[src/rtl/funnel_pkg.sv]
// Shared types and the rotate-priority search used by the WRR funnel.
package funnel_pkg;

  localparam int unsigned FUNNEL_WIDTH_DEF = 4;
  localparam int unsigned MAX_LANES        = 16;
  localparam int unsigned WEIGHT_W_DEF     = 4;

  typedef logic [$clog2(MAX_LANES)-1:0] lane_idx_t;
  typedef logic [WEIGHT_W_DEF-1:0]      weight_t;

  typedef struct packed {
    logic      found;
    lane_idx_t idx;
  } pick_t;

  // First set bit of held[0..n-1] searching ptr, ptr+1, ... wrapping at n.
  function automatic pick_t rr_pick(input logic [MAX_LANES-1:0] held,
                                    input lane_idx_t ptr,
                                    input int unsigned n);
    pick_t       res;
    int unsigned k;
    res = '0;
    for (int unsigned i = 0; i < MAX_LANES; i++) begin
      k = int'(ptr) + i;
      if (k >= n) k = k - n;
      if (i < n && !res.found && held[lane_idx_t'(k)]) begin
        res.found = 1'b1;
        res.idx   = lane_idx_t'(k);
      end
    end
    return res;
  endfunction

endpackage

[src/rtl/funnel_wrr_pick.sv]
// Combinational rotate-priority encoder: picks the first held lane from ptr_i.
module funnel_wrr_pick
  import funnel_pkg::*;
#(
  parameter int unsigned N = FUNNEL_WIDTH_DEF
) (
  input  logic [N-1:0]         held_i,
  input  lane_idx_t            ptr_i,
  output logic                 found_o,
  output logic [$clog2(N)-1:0] idx_o
);

  logic [MAX_LANES-1:0] held_ext;
  pick_t                pick;

  always_comb begin
    held_ext         = '0;
    held_ext[N-1:0]  = held_i;
    pick             = rr_pick(held_ext, ptr_i, N);
  end

  assign found_o = pick.found;
  assign idx_o   = ($clog2(N))'(pick.idx);

endmodule

[src/rtl/funnel_wrr_arbiter.sv]
// Weighted round-robin funnel: per-lane holding registers merged into one
// registered output pipe, with programmable per-lane burst weights.
module funnel_wrr_arbiter
  import funnel_pkg::*;
#(
  parameter int unsigned WIDTH        = 32,
  parameter int unsigned FUNNEL_WIDTH = FUNNEL_WIDTH_DEF,
  parameter int unsigned WEIGHT_W     = WEIGHT_W_DEF
) (
  input  logic                            CLK,
  input  logic                            nRST,
  input  logic [FUNNEL_WIDTH-1:0]         in_enq__ENA,
  input  logic [FUNNEL_WIDTH*WIDTH-1:0]   in_enq_v,
  output logic [FUNNEL_WIDTH-1:0]         in_enq__RDY,
  output logic                            out_enq__ENA,
  output logic [WIDTH-1:0]                out_enq_v,
  input  logic                            out_enq__RDY,
  output logic [$clog2(FUNNEL_WIDTH)-1:0] out_lane,
  input  logic                            cfg_wr__ENA,
  input  logic [$clog2(FUNNEL_WIDTH)-1:0] cfg_idx,
  input  logic [WEIGHT_W-1:0]             cfg_weight,
  output logic                            busy
);

  localparam int unsigned IDX_W = $clog2(FUNNEL_WIDTH);
  localparam logic [IDX_W-1:0] LAST_LANE = IDX_W'(FUNNEL_WIDTH - 1);

  logic [FUNNEL_WIDTH-1:0] held_q, held_d;
  logic [WIDTH-1:0]        lane_data_q [FUNNEL_WIDTH];
  logic                    out_valid_q;
  logic [WIDTH-1:0]        out_data_q;
  logic [IDX_W-1:0]        out_lane_q;
  logic [IDX_W-1:0]        ptr_q, ptr_d;
  logic [WEIGHT_W-1:0]     cnt_q, cnt_d;
  logic [WEIGHT_W-1:0]     weight_q [FUNNEL_WIDTH];

  logic                    can_load, found, grant;
  logic [IDX_W-1:0]        g;
  logic [FUNNEL_WIDTH-1:0] gnt_vec, rdy, cap;
  logic [WEIGHT_W-1:0]     eff;
  logic [WEIGHT_W:0]       cnt_inc, eff_ext;

  funnel_wrr_pick #(.N(FUNNEL_WIDTH)) u_pick (
    .held_i  (held_q),
    .ptr_i   (lane_idx_t'(ptr_q)),
    .found_o (found),
    .idx_o   (g)
  );

  always_comb begin
    can_load = !out_valid_q || out_enq__RDY;
    grant    = can_load && found;
    for (int unsigned i = 0; i < FUNNEL_WIDTH; i++) begin
      gnt_vec[i] = grant && (g == IDX_W'(i));
    end
    // A lane being granted reports ready so it can refill in the same cycle.
    rdy    = ~held_q | gnt_vec;
    cap    = in_enq__ENA & rdy;
    held_d = (held_q & ~gnt_vec) | cap;

    eff     = (weight_q[ptr_q] == '0) ? WEIGHT_W'(1) : weight_q[ptr_q];
    cnt_inc = {1'b0, cnt_q} + {{WEIGHT_W{1'b0}}, 1'b1};
    eff_ext = {1'b0, eff};
    ptr_d   = ptr_q;
    cnt_d   = cnt_q;
    if (grant) begin
      if (g == ptr_q && cnt_inc < eff_ext) begin
        cnt_d = cnt_inc[WEIGHT_W-1:0];
      end else begin
        ptr_d = (g == LAST_LANE) ? '0 : g + IDX_W'(1);
        cnt_d = '0;
      end
    end
  end

  always_ff @(posedge CLK or negedge nRST) begin
    if (!nRST) begin
      held_q      <= '0;
      out_valid_q <= 1'b0;
      out_data_q  <= '0;
      out_lane_q  <= '0;
      ptr_q       <= '0;
      cnt_q       <= '0;
      for (int unsigned i = 0; i < FUNNEL_WIDTH; i++) weight_q[i] <= WEIGHT_W'(1);
    end else begin
      held_q <= held_d;
      ptr_q  <= ptr_d;
      cnt_q  <= cnt_d;
      if (can_load) begin
        out_valid_q <= found;
        if (found) begin
          out_data_q <= lane_data_q[g];
          out_lane_q <= g;
        end
      end
      if (cfg_wr__ENA && (32'(cfg_idx) < FUNNEL_WIDTH)) weight_q[cfg_idx] <= cfg_weight;
    end
  end

  always_ff @(posedge CLK) begin
    for (int unsigned i = 0; i < FUNNEL_WIDTH; i++) begin
      if (cap[i]) lane_data_q[i] <= in_enq_v[i*WIDTH +: WIDTH];
    end
  end

  assign in_enq__RDY  = rdy;
  assign out_enq__ENA = out_valid_q;
  assign out_enq_v    = out_valid_q ? out_data_q : '0;
  assign out_lane     = out_lane_q;
  assign busy         = (|held_q) || out_valid_q;

  a_enq_protocol: assert property (@(posedge CLK) disable iff (!nRST)
    (in_enq__ENA & ~in_enq__RDY) == '0);

endmodule

[config.mk]
export PLATFORM = ihp-sg13g2
export DESIGN_NAME = funnel_wrr_arbiter
export DESIGN_NICKNAME = d
export VERILOG_FILES = /design/src/rtl/funnel_pkg.sv /design/src/rtl/funnel_wrr_pick.sv /design/src/rtl/funnel_wrr_arbiter.sv
export SDC_FILE = /design/constraint.sdc
export NUM_CORES = 1
export LEC_CHECK = 0
export BUFFER_PORTS_ARGS = -buffer_cell sg13g2_buf_1
export CAP_MARGIN = 20
export CORE_UTILIZATION = 50
export DETAILED_ROUTE_END_ITERATION = 6
export PLACE_DENSITY = 0.84
export SYNTH_ARGS = -nofsm -noshare
export SYNTH_HDL_FRONTEND = slang
export SYNTH_HIERARCHICAL = 1
export SYNTH_SLANG_ARGS = --single-unit
[constraint.sdc]
create_clock -name CLK -period 3.05 [get_ports CLK]
set_clock_uncertainty 0.15 [all_clocks]
set_input_delay 0.305 -clock CLK [delete_from_list [all_inputs] [get_ports CLK]]
set_output_delay 0.305 -clock CLK [all_outputs]
set_load 0.02 [all_outputs]
**Word level (Yosys, flattened, before mapping)**

Memories as Yosys holds them, arrays and structs flattened. A register that Yosys moved wholly into a read port is not among the register bits.
Index checks and enable logic that the tools add are counted.

- Bits in read-only memories: 0
- Memories: 1
- Flip-flop bits (word level): 29
- Bits in writable memories: 128
- Latch bits: 0

Memories:

| name | words | bits a word | read ports | clocked after Yosys merged registers in | wr ports | RTL line | source |
|---|---|---|---|---|---|---|---|
| lane_data_q | 4 | 32 | 1 | 1 | 4 | funnel_wrr_arbiter.sv:29 | `logic [WIDTH-1:0] lane_data_q [FUNNEL_WIDTH];` |

- Div/mod/pow operators: 0
- Add/subtract/negate cells: 9
- Multiplexer cells: 34
- Bitwise gates (word level): 9
- Shift operators: 0
- $lt $le $gt $ge: 12
- Multiply operators: 0
- Equality and inequality tests: 4
- Reduce and logical (&&, ||, !) cells: 22

Operators by type and width:

| kind | count |
|---|---|
| 32-bit by 3-bit >= comparator with 1-bit output (second input constant) | 3 |
| 4-bit 2-to-1 mux | 9 |
| 32-bit 2-to-1 mux | 1 |
| 4-bit by 5-bit less-than comparator with 1-bit output (second input constant) | 4 |
| 5-bit 2-to-1 mux | 4 |
| 1-bit binary-select mux with 4-bit select | 4 |
| 16-bit bitwise mux | 1 |
| 1-bit 2-to-1 mux | 12 |
| 4-bit by 3-bit subtractor with 4-bit output (second input constant) | 3 |
| 1-bit logical AND | 10 |
| 4-bit AND | 2 |
| 4-bit binary-select mux with 2-bit select | 1 |
| 4-bit demux with 2-bit select | 1 |
| 4-bit NOT | 2 |
| 4-bit bitwise OR | 2 |
| 2-bit by 2-bit adder with 3-bit output (second input constant) | 2 |
| 3-bit >= comparator (second input constant) | 2 |
| 2-bit NOT with 3-bit output | 2 |
| 4-bit by 1-bit adder with 5-bit output (second input constant) | 1 |
| 1-bit zero test | 5 |
| 5-bit by 4-bit less-than comparator with 1-bit output | 1 |
| 2-bit equality test (second input constant) | 2 |
| 4-bit zero test | 1 |
| 2-bit AND reduction | 2 |
| 12 further kinds | 13 |

**Depth between registers and ports, before layout**

Gate-level depths: netlist of the first run.

- Word-level depth: 20
- Mapped depth: 14
- Gate-level depth less buffers: 11

**Cells and area by module**

The synthesis of the first run kept the hierarchy.

By module, submodules not included:

| module | instances | cells each | area each (um^2) | sequential area each (um^2) |
|---|---|---|---|---|
| funnel_wrr_arbiter | 1 | 556 | 15482.2 | 9258.9 |
| funnel_wrr_pick | 1 | 50 | 549.6 | 0.0 |

**Worst setup path after synthesis of the first run**

No wires, ideal clock.

- Kind: register to register
- Start: register ptr_q[1]
- End: memory lane_data_q[2][10]
- Path buffers: 4
- Data arrival time: 1.750 ns
- Cell stages (with the launch flop): 13
- Library setup time: 0.122 ns
- Setup slack: 1.029 ns
- Cells stage by stage: dfrbpq_1 -> buf_16 -> mux2_2 -> a22oi_1 -> nand2b_2 -> or4_1 -> nand3_1 -> buf_1 -> o21ai_1 -> and2_1 -> buf_4 -> buf_8 -> mux2_1

RTL lines:

| what | RTL line | source |
|---|---|---|
| start, declared | funnel_wrr_arbiter.sv:33 | `logic [IDX_W-1:0] ptr_q, ptr_d;` |
| start signal, assigned | funnel_wrr_arbiter.sv:87 | `ptr_q <= ptr_d;` |
| end, declared | funnel_wrr_arbiter.sv:29 |  |

==> impl_metrics.py, run 1 <==
metrics = {
    "run_status": {
        "status": "finished, violations left",
        "failed_checks": "fanout limit",
    },
    "global_routing": {
        "overflow": 0,
        "antenna_found_initial": 0,
        "grt_pass1_vias": 6966,
        "grt_start_max_net_pins": 17,
        "grt.total_usage_pct": 10.6,
        "grt_pass1_wl_um": 54300,
    },
    "clock_tree": {
        "numCtsBuffers": 49,
        "cts_root_buffer": "buf_8",
        "clock_latency_ns": 0.37,
        "cts_buffer_depth": 3,
        "cts_resized": 0,
        "htreeDepth": 5,
        "path_clk_slew_ns": 0.03,
        "cts_tree": "done",
        "numClockSinks": 189,
        "hold_buffers": 130,
        "postCtsSetupBuffers": 0,
    },
    "critical_path": {
        "crit_fanout": 8,
        "r2r_slack_ns": 0.23,
        "crit_family": "simple AND/OR/NAND/NOR gates",
        "cp.arrival_ns": 2.92,
        "cp-end-kind": "register",
        "crit_chain": "buf_1 -> mux2_1 -> a22oi_1 -> nand2b_2 -> or4_1 -> nand3_1 -> inv_1 -> o21ai_1 -> and2_1 -> buf_1 -> mux2_1",
        "crit_buf_inv": 3,
        "cp.required_ns": 3.15,
        "startpoint_type": "register",
        "crit_slowest_cell": "and2_1",
        "worst_path_largest_cell_delay_ns": 0.36,
        "crit_type": "reg -> reg",
    },
    "layout": {
        "layout-drive-gt1-share_pct": 5.96,
        "n_fill_cell": 1290,
        "area.growth.synth_to_final_pct": 36.3,
        "multi_input_area_um2": 6080,
        "finalNetCount": 1265,
        "num_antenna_cells": 0,
        "post-route-cell-area_um2": 21900,
        "ff_latch_area_um2": 9260,
    },
    "floorplan": {
        "dieArea_um2": 45800,
        "die_w_um": 214,
        "rows": 47,
        "ios": 182,
        "die_h_um": 214,
        "taps": 0,
        "core_um2": 31700,
        "start_util_pct": 50.5,
    },
    "place": {
        "placed_cell_area_um2": 18200,
        "hpwl_um": 24700,
        "place_congestion": 0.553,
        "portBuffers": 181,
    },
    "sta": {
        "finalSetupViolations": 0,
        "worst_pin_slew_ns": 0.498,
        "hold_violations": 0,
        "max_freq_mhz": 355,
        "final.setup.tns_ns": 0,
        "period_needed_ns": 2.82,
        "drv_fanout": 1,
        "rsz0062_at_grt": "false",
        "drv_slew": 0,
        "max-slew-margin-rel_pct": 80.2,
        "period_share_pct": 92.4,
    },
    "min_path": {
        "min_path_type": "in -> reg",
    },
    "detailed_routing": {
        "antenna_left": 0,
        "wirelength_um": 36400,
        "drt_iter0_markers": 362,
        "drt-pass1-iter-count": 5,
        "wire_per_inst_um": 32.3,
        "vias": 6424,
        "viasPerCell": 5.72,
        "drc": 0,
    },
    "logic_synthesis": {
        "synth_mux_area_share_pct": 29.4,
        "synth.distinct_cells": 36,
        "yosys_warnings": 4,
        "post_synth_and_or_nand_nor_area_fraction_pct": 6.48,
        "synth_comb_area_leader": "multiplexers",
        "yosysSeqAreaShare_pct": 57.8,
        "synth-seq-cells": 189,
        "synth-xor-area-share_pct": 0.272,
        "synth_compound_area_share_pct": 1.79,
        "synth_area_um2": 16000,
        "syn_area_per_cell_um2": 26.5,
        "postSynthCellCount": 606,
    },
    "pwr": {
        "leakagePower_nw": 824,
        "p_per_area_nw_per_um2": 541,
        "peakVddDrop_mv": 8.02,
    },
    "run": {
        "maxCapViolations": 0,
    },
}
==> layer usage <==
metal | track usage (%) | wire length [um] | vias to the layer above
Metal5 | 0 | 26 | -
Metal4 | 0.319 | 1170 | 3
Metal3 | 15.3 | 14300 | 177
Metal2 | 28.3 | 20900 | 2964
Metal1 | - | - | 3280
==> cell usage after synthesis, drive strengths merged <==
| cell type | number | area (um^2) |
|---|---|---|
| mux4 | 36 | 1370 |
| nor2b | 3 | 27.2 |
| buf | 41 | 615 |
| nor3 | 5 | 52.6 |
| or4 | 1 | 14.5 |
| a221oi | 1 | 14.5 |
| or2 | 4 | 38.1 |
| and2 | 37 | 336 |
| a21o | 2 | 25.4 |
| nand2 | 13 | 102 |
| nand3 | 14 | 127 |
| mux2 | 184 | 3340 |
| nor4 | 1 | 10.9 |
| nand4 | 5 | 54.4 |
| dfrbpq | 189 | 9260 |
| xor2 | 1 | 14.5 |
| tielo | 1 | 7.26 |
| nand2b | 14 | 143 |
| nor2 | 8 | 58.1 |
| tiehi | 1 | 7.26 |
| a21oi | 7 | 63.5 |
| or3 | 5 | 63.5 |
| and3 | 1 | 12.7 |
| xnor2 | 2 | 29.0 |
| inv | 11 | 59.9 |
| o21ai | 13 | 118 |
| a22oi | 6 | 65.1 |
==> cells by family after synthesis <==
group,Yosys count
AOI/OAI and AO/OA,29
xor gates and xnor gates,3
buffers and inverters,52
DFF,189
muxes,220
other,2
and+or+nand+nor,111
==> state kept, by name, summed over array words and instances, names as in the netlist <==
name          cells
out_data_q       32
out_enq__ENA      1
held_q            4
cnt_q             4
lane_data_q     128
ptr_q             2
out_lane          2
weight_q         16
==> path summary, 6_finish.rpt <==
check,start,end,cells past startpoint
max,ptr_q[1]$_DFFE_PN0P_,lane_data_q[1][3]$_DFFE_PP_,11
min,cfg_weight[1],weight_q[5]$_DFFE_PN0P_,2
max reg2reg,ptr_q[1]$_DFFE_PN0P_,lane_data_q[1][3]$_DFFE_PP_,11
min reg2reg,weight_q[4]$_DFFE_PN1P_,weight_q[4]$_DFFE_PN1P_,2
max in group asynchronous,nRST,out_data_q[6]$_DFFE_PN0P_,4
min in group asynchronous,nRST,weight_q[5]$_DFFE_PN0P_,1
==> layout make-up <==
type,instances,share of cell area (%)
Clock buffer,49,6.88
Clock inverter,3,0.0747
Tie cell,139,4.62
Inverter,11,0.274
Timing Repair Buffer,370,17.9
Sequential cell,189,42.4
Multi-Input combinational cell,363,27.8
==> layout by cell type, fill, tap and decap left out, types with 3 or more instances in the layout <==
cell,instances
a21oi_1,7
a22oi_1,6
and2_1,37
buf_1,228
buf_16,16
buf_2,8
buf_8,34
dfrbpq_1,189
dlygate4sd3_1,133
inv_1,14
mux2_1,182
mux4_1,36
nand2_1,11
nand2b_1,11
nand2b_2,3
nand3_1,14
nand4_1,5
nor2_1,8
nor2b_1,3
nor3_1,4
o21ai_1,13
or2_1,3
or3_1,5
tiehi,128
tielo,11
==> report_power, final <==
part           switching (W)  internal, W
logic                0.00163      0.00235
registers           0.000493      0.00502
clock network       0.000780      0.00156
total                0.00290      0.00892
==> metrics by stage <==
stage | cells | setup WS, ns | utilization, % | power, W | hold slack (ns)
CTS | 1121 | 0.284 | 68.7 | 0.0118 | 0.000482
detailed placement | 939 | 0.339 | 57.3 | 0.00931 | 0.132
global placement | 939 | 0.386 | 57.3 | 0.00920 | 0.126
floorplan | 743 | 1.03 | - | 0.00854 | 0.112
finish | 1124 | 0.232 | 68.9 | 0.0118 | 0.0139
global route | 1124 | 0.0599 | 68.9 | 0.0123 | 0.00599
Power figures use the tool's default switching activity.
==> run 2: changes to the inputs <==
Clock period 3.05 ns to 2.98 ns, I/O delays scaled along.
==> run 2 against run 1 <==
The run still ends with fanout limit unresolved. Worst hold slack improved by 0.066 ns. Maximum frequency up 5.3%. Flip-flop and latch count unchanged. Final cell count hardly changed. Non-clock buffer count grew 1. Global-route usage shrank 0.11 points. Count of clock-buffer cells in the layout stayed put. Clock power is 2% higher. Via count increased by 0.95%. Sequential power grew 2%. Critical endpoint is now lane_data_q[3][27]$_DFFE_PP_. Largest power group unchanged.
==> impl_metrics.py, run 2 (synthesis results as in run 1) <==
metrics = {
    "run": {
        "maxCapViolations": 0,
    },
    "clock_tree": {
        "cts_buffer_depth": 3,
        "postCtsSetupBuffers": 0,
        "numCtsBuffers": 49,
        "numClockSinks": 189,
        "htreeDepth": 5,
        "cts_resized": 0,
        "path_clk_slew_ns": 0.03,
        "clock_latency_ns": 0.37,
        "hold_buffers": 135,
        "cts_tree": "done",
        "cts_root_buffer": "buf_8",
    },
    "sta": {
        "rsz0062_at_grt": "false",
        "worst_pin_slew_ns": 0.466,
        "final.setup.tns_ns": 0,
        "drv_fanout": 1,
        "period_share_pct": 89.8,
        "finalSetupViolations": 0,
        "drv_slew": 0,
        "period_needed_ns": 2.68,
        "hold_violations": 0,
        "hold_slack_ns": 0.0800,
        "max_freq_mhz": 374,
        "max-slew-margin-rel_pct": 81.4,
    },
    "global_routing": {
        "grt_pass1_vias": 6853,
        "antenna_found_initial": 0,
        "grt.total_usage_pct": 10.5,
        "overflow": 0,
        "grt_start_max_net_pins": 17,
        "grt_pass1_wl_um": 53200,
    },
    "pwr": {
        "peakVddDrop_mv": 8.97,
        "p_switching_w": 0.00292,
        "p_int_w": 0.00914,
        "p_per_area_nw_per_um2": 550,
        "seqPwrFrac_pct": 46.6,
        "leakagePower_nw": 826,
        "power.share.combinational_pct": 33.7,
        "clockPowerShare_pct": 19.8,
        "netSwitchingFraction_pct": 24.2,
    },
    "layout": {
        "layout-drive-gt1-share_pct": 6.22,
        "largest_reg_flops": 128,
        "multi_input_area_um2": 6080,
        "finalNetCount": 1266,
        "regMostFlops": "lane_data_q",
        "num_antenna_cells": 0,
        "final_common_cell": "buf_1",
        "ff_latch_area_um2": 9260,
        "area.growth.synth_to_final_pct": 36.7,
        "mostFrequentLayoutCells": "buf_1 (223), dfrbpq_1 (189), mux2_1 (182)",
        "n_fill_cell": 1262,
        "top_regs": "lane_data_q: 128 flops, out_data_q: 32 flops, weight_q: 16 flops",
    },
    "place": {
        "portBuffers": 181,
        "place_congestion": 0.540,
        "hpwl_um": 24300,
    },
    "floorplan": {
        "ios": 182,
        "taps": 0,
        "core_um2": 31700,
        "dieArea_um2": 45800,
        "die_h_um": 214,
        "rows": 47,
        "die_w_um": 214,
        "start_util_pct": 50.5,
    },
    "detailed_routing": {
        "drc": 0,
        "drt-pass1-iter-count": 4,
        "wire_per_inst_um": 32.0,
        "wirelength_um": 36000,
        "drt_iter0_markers": 425,
        "vias": 6485,
        "antenna_left": 0,
        "viasPerCell": 5.76,
    },
    "critical_path": {
        "crit_family": "simple AND/OR/NAND/NOR gates",
        "cp-end-kind": "register",
        "cp.arrival_ns": 2.78,
        "r2r_cells": 11,
        "rr_startpoint": "ptr_q[0]$_DFFE_PN0P_",
        "startpoint_type": "register",
        "crit_type": "reg -> reg",
        "crit_fanout": 8,
        "rr_endpoint": "lane_data_q[3][27]$_DFFE_PP_",
        "crit_chain": "buf_2 -> mux2_1 -> nand3_1 -> nand2_1 -> or4_1 -> nand3_1 -> inv_1 -> o21ai_1 -> and2_1 -> buf_1 -> mux2_1",
        "crit_slowest_cell": "and2_1",
        "crit_buf_inv": 3,
        "cp.required_ns": 3.08,
        "r2r_slack_ns": 0.30,
        "worst_path_largest_cell_delay_ns": 0.34,
    },
    "run_status": {
        "failed_checks": "fanout limit",
        "status": "finished, violations left",
    },
    "min_path": {
        "hp-start": "out_enq__RDY",
        "holdPathEnd": "out_enq__ENA$_DFFE_PN0P_",
        "min_path_cells": 3,
        "min_path_type": "in -> reg",
    },
}
[run 2: cell types whose count changed in the layout (fill, tap and decap cells not counted), sizes merged]
| cell | change |
|---|---|
| buf | -2 |
| dlygate4sd3 | +3 |
[run 2: power groups by stage]
stage	Sequential (W)	Clock, W	Combinational (W)
global placement	0.00561	0	0.00381
floorplan	0.00543	0	0.00331
finish	0.00562	0.00238	0.00406
detailed placement	0.00564	0	0.00389
global route	0.00572	0.00252	0.00433
CTS	0.00561	0.00240	0.00402
[run 2: stage by stage]
step | setup slack (ns) | instances | power [W] | instance area (um^2) | utilization (%)
final | 0.305 | 1125 | 0.0121 | 21900 | 69.1
after global routing | 0.129 | 1125 | 0.0126 | 21900 | 69.1
after CTS | 0.326 | 1124 | 0.0120 | 21900 | 69.0
after detailed placement | 0.336 | 937 | 0.00953 | 18200 | 57.3
after global placement | 0.374 | 937 | 0.00942 | 18200 | 57.3
after floorplan | 0.959 | 743 | 0.00874 | 17000 | -
[run 2: cell type report]
class / count / share of cell area (%)
flip-flops and latches: 189 / 42.2
multi-input cells: 363 / 27.8
repair buffers: 371 / 18.2
clock buffers: 49 / 6.86
tie cells: 139 / 4.60
inverters: 11 / 0.273
clock inverters: 3 / 0.0745
[run 2: routing by layer]
metal   GRT usage, %  wire (um)  up-vias
Metal1             -          -     3283
Metal2          28.7      20700     3017
Metal3          14.7      14000      182
Metal4         0.280       1400        3
Metal5             0          9        -
[run 2: how the worst max path moves through the flow]
stage | from | endpoint | cells past startpoint
finish | ptr_q[0]$_DFFE_PN0P_ | lane_data_q[3][27]$_DFFE_PP_ | 11
global route | ptr_q[1]$_DFFE_PN0P_ | lane_data_q[3][27]$_DFFE_PP_ | 11
CTS | ptr_q[0]$_DFFE_PN0P_ | lane_data_q[3][27]$_DFFE_PP_ | 11
global placement | ptr_q[0]$_DFFE_PN0P_ | lane_data_q[3][22]$_DFFE_PP_ | 11
floorplan | ptr_q[1]$_DFFE_PN0P_ | lane_data_q[2][10]$_DFFE_PP_ | 12
detailed placement | ptr_q[0]$_DFFE_PN0P_ | lane_data_q[3][3]$_DFFE_PP_ | 11
[run 2: worst reg2reg max path: stages, from the launching register on]
cell and delay [ns]:
dfrbpq_1 0.26, buf_2 0.22, mux2_1 0.20, nand3_1 0.05, nand2_1 0.10, or4_1 0.20
nand3_1 0.16, inv_1 0.15, o21ai_1 0.21, and2_1 0.34, buf_1 0.30, mux2_1 0.22
==> run 3: changes to the inputs <==
Settings changed: SYNTH_HIERARCHICAL 1 to not set.
==> run 3 against run 2 <==
The flow still finishes with violations (fanout limit). Routed wire length fell by 0.32%. Synthesized area down 3.6%. Final cell count is 5.0% lower. Count of clock-buffer cells in the layout stayed put. Highest routed layer unchanged. Largest power group unchanged. Register-to-register slack gained 0.42 ns. Clock power hardly changed. Non-clock buffer count down 5. Worst setup slack improved by 0.42 ns. Flip-flop and latch count unchanged. Utilization rose by 0.89 points. Worst hold slack lost 0.049 ns. Sequential share of layout area increased by 1.2 points.
==> impl_metrics.py, run 3 <==
metrics = {
    "logic_synthesis": {
        "yosysSeqAreaShare_pct": 59.9,
        "ys.flop_type": "dfrbpq_1",
        "ys_top_cells_by_area": "dfrbpq_1 (60%), mux2_1 (21%), mux4_1 (9.1%)",
        "yosysTopAreaCellShare_pct": 59.9,
        "synth_top_area_cell": "dfrbpq_1",
        "synth_commonest_cells": "dfrbpq_1 (189), mux2_1 (178), mux4_1 (37)",
        "synth_area_um2": 15500,
        "yosys_warnings": 1,
        "synth.distinct_cells": 29,
        "postSynthCellCount": 560,
        "syn_area_per_cell_um2": 27.6,
        "synth-seq-cells": 189,
        "synth_most_common_cell": "dfrbpq_1",
    },
    "layout": {
        "num_antenna_cells": 0,
        "top_regs": "lane_data_q: 128 flops, out_data_q: 32 flops, weight_q: 16 flops",
        "regMostFlops": "lane_data_q",
        "area.growth.synth_to_final_pct": 37.9,
        "n_fill_cell": 1203,
        "final_common_cell": "buf_1",
        "largest_reg_flops": 128,
        "finalNetCount": 1210,
        "mostFrequentLayoutCells": "buf_1 (230), dfrbpq_1 (189), mux2_1 (178)",
        "layout-drive-gt1-share_pct": 5.24,
        "final_util_pct": 70.0,
        "post-route-cell-area_um2": 21300,
    },
    "sta": {
        "drv_slew": 0,
        "hold_violations": 0,
        "worst_pin_slew_ns": 0.432,
        "setup_ws_ns": 0.727,
        "rsz0062_at_grt": "false",
        "finalSetupViolations": 0,
        "max_freq_mhz": 444,
        "drv_fanout": 1,
        "period_needed_ns": 2.25,
        "final.setup.tns_ns": 0,
        "max-slew-margin-rel_pct": 82.8,
        "period_share_pct": 75.6,
    },
    "detailed_routing": {
        "vias": 6214,
        "drt-pass1-iter-count": 4,
        "viasPerCell": 5.81,
        "drc": 0,
        "antenna_left": 0,
        "drt_iter0_markers": 333,
        "wirelength_um": 35900,
        "wire_per_inst_um": 33.6,
    },
    "floorplan": {
        "core_um2": 30500,
        "start_util_pct": 50.7,
        "dieArea_um2": 44500,
        "die_w_um": 211,
        "die_h_um": 211,
        "ios": 182,
        "rows": 46,
        "taps": 0,
    },
    "clock_tree": {
        "htreeDepth": 5,
        "numCtsBuffers": 49,
        "clock_latency_ns": 0.37,
        "cts_root_buffer": "buf_8",
        "cts_buffer_depth": 3,
        "postCtsSetupBuffers": 0,
        "path_clk_slew_ns": 0.03,
        "cts_tree": "done",
        "hold_buffers": 134,
        "numClockSinks": 189,
        "cts_resized": 0,
    },
    "place": {
        "placed_cell_area_um2": 17600,
        "place_worst_setup_slack_ns": 0.780,
        "place_congestion": 0.571,
        "portBuffers": 181,
        "hpwl_um": 23500,
    },
    "global_routing": {
        "grt_start_max_net_pins": 17,
        "antenna_found_initial": 0,
        "busiest_layer": "Metal2",
        "grt.total_usage_pct": 10.8,
        "overflow": 0,
        "metal3_usage_pct": 14.4,
        "grt_pass1_vias": 6578,
        "metal2_usage_pct": 29.6,
        "grt_use_metal4_pct": 0.856,
        "grt_pass1_wl_um": 52700,
    },
    "critical_path": {
        "crit_type": "reg -> reg",
        "crit_fanout": 8,
        "cp.arrival_ns": 2.35,
        "worstSetupStartpoint": "ptr_q[0]$_DFFE_PN0P_",
        "cp-end-kind": "register",
        "rr_startpoint": "ptr_q[0]$_DFFE_PN0P_",
        "cp.required_ns": 3.07,
        "startpoint_type": "register",
    },
    "run_status": {
        "failed_checks": "fanout limit",
        "status": "finished, violations left",
    },
    "min_path": {
        "hp-start": "cfg_weight[3]",
        "min_path_type": "in -> reg",
    },
    "pwr": {
        "peakVddDrop_mv": 8.09,
        "leakagePower_nw": 779,
        "finalPower_w": 0.0116,
        "p_per_area_nw_per_um2": 544,
    },
    "run": {
        "maxCapViolations": 0,
    },
}
[run 3: cell count changes after synthesis, moves of 3 or more]
cell      delta
nand2b_2     -3
nand2_1      -6
nand4_1      -5
buf_8        -8
nand3_1     -11
a22oi_1      -6
buf_1        -4
and2_1       -4
mux2_1       -4
buf_4        +7
[run 3: worst paths after layout]
| check | end | slack [ns] | cells past startpoint |
|---|---|---|---|
| max | lane_data_q[1][4]$_DFFE_PP_ | 0.73 | 9 |
| min | weight_q[7]$_DFFE_PN0P_ | 0.03 | 2 |
| max reg2reg | lane_data_q[1][4]$_DFFE_PP_ | 0.73 | 9 |
| min reg2reg | weight_q[8]$_DFFE_PN1P_ | 0.15 | 2 |
| max in group asynchronous | cnt_q[2]$_DFFE_PN0P_ | 1.85 | 4 |
| min in group asynchronous | out_data_q[3]$_DFFE_PN0P_ | 0.12 | 1 |
[run 3: power by group]
part	total, W	switching, W	internal, W
sequential	0.00563	0.000507	0.00512
combinational	0.00358	0.00142	0.00216
clock	0.00239	0.000793	0.00160
total	0.0116	0.00272	0.00888
[run 3: cell families after synthesis]
| group | count (synthesis) | share of synthesized area (%) |
|---|---|---|
| AOI/OAI and AO/OA | 26 | 1.67 |
| xor gates and xnor gates | 1 | 0.0939 |
| buffers and inverters | 47 | 3.38 |
| DFF | 189 | 59.9 |
| muxes | 215 | 30.0 |
| other | 1 | 0.0469 |
| and+or+nand+nor | 81 | 4.91 |
[run 3: area by class of cell]
| type | instances | area, um^2 | share of cell area [%] |
|---|---|---|---|
| timing repair buffer | 366 | 3880 | 18.2 |
| clock buffer | 49 | 1500 | 7.05 |
| tie | 128 | 929 | 4.36 |
| clock inverter | 3 | 16.3 | 0.0766 |
| inverter | 11 | 59.9 | 0.281 |
| sequential | 189 | 9260 | 43.4 |
| multi-input combinational | 323 | 5670 | 26.6 |
[run 3: routing by layer]
layer / vias to the layer above / part of all wire (%) / wire, um
Metal5: - / 0.039 / 14
Metal3: 213 / 38 / 13800
Metal2: 2891 / 56 / 20300
Metal1: 3107 / - / -
Metal4: 3 / 5.2 / 1850
[run 3: worst max-delay path, cell delays in order, from the launching register on]
cell,delay [ns]
dfrbpq_1,0.23
buf_1,0.23
nand3b_1,0.13
o21ai_1,0.09
or3_1,0.18
o21ai_1,0.19
nand2_2,0.15
buf_1,0.28
buf_1,0.30
mux2_1,0.20
[run 3: per-stage QoR]
step / instances / hold WS, ns
2_1_floorplan: 687 / 0.112
3_3_place_gp: 882 / 0.133
3_5_place_dp: 882 / 0.141
4_1_cts: 1068 / 0.00197
5_1_grt: 1069 / 0.0137
6_report: 1069 / 0.0314
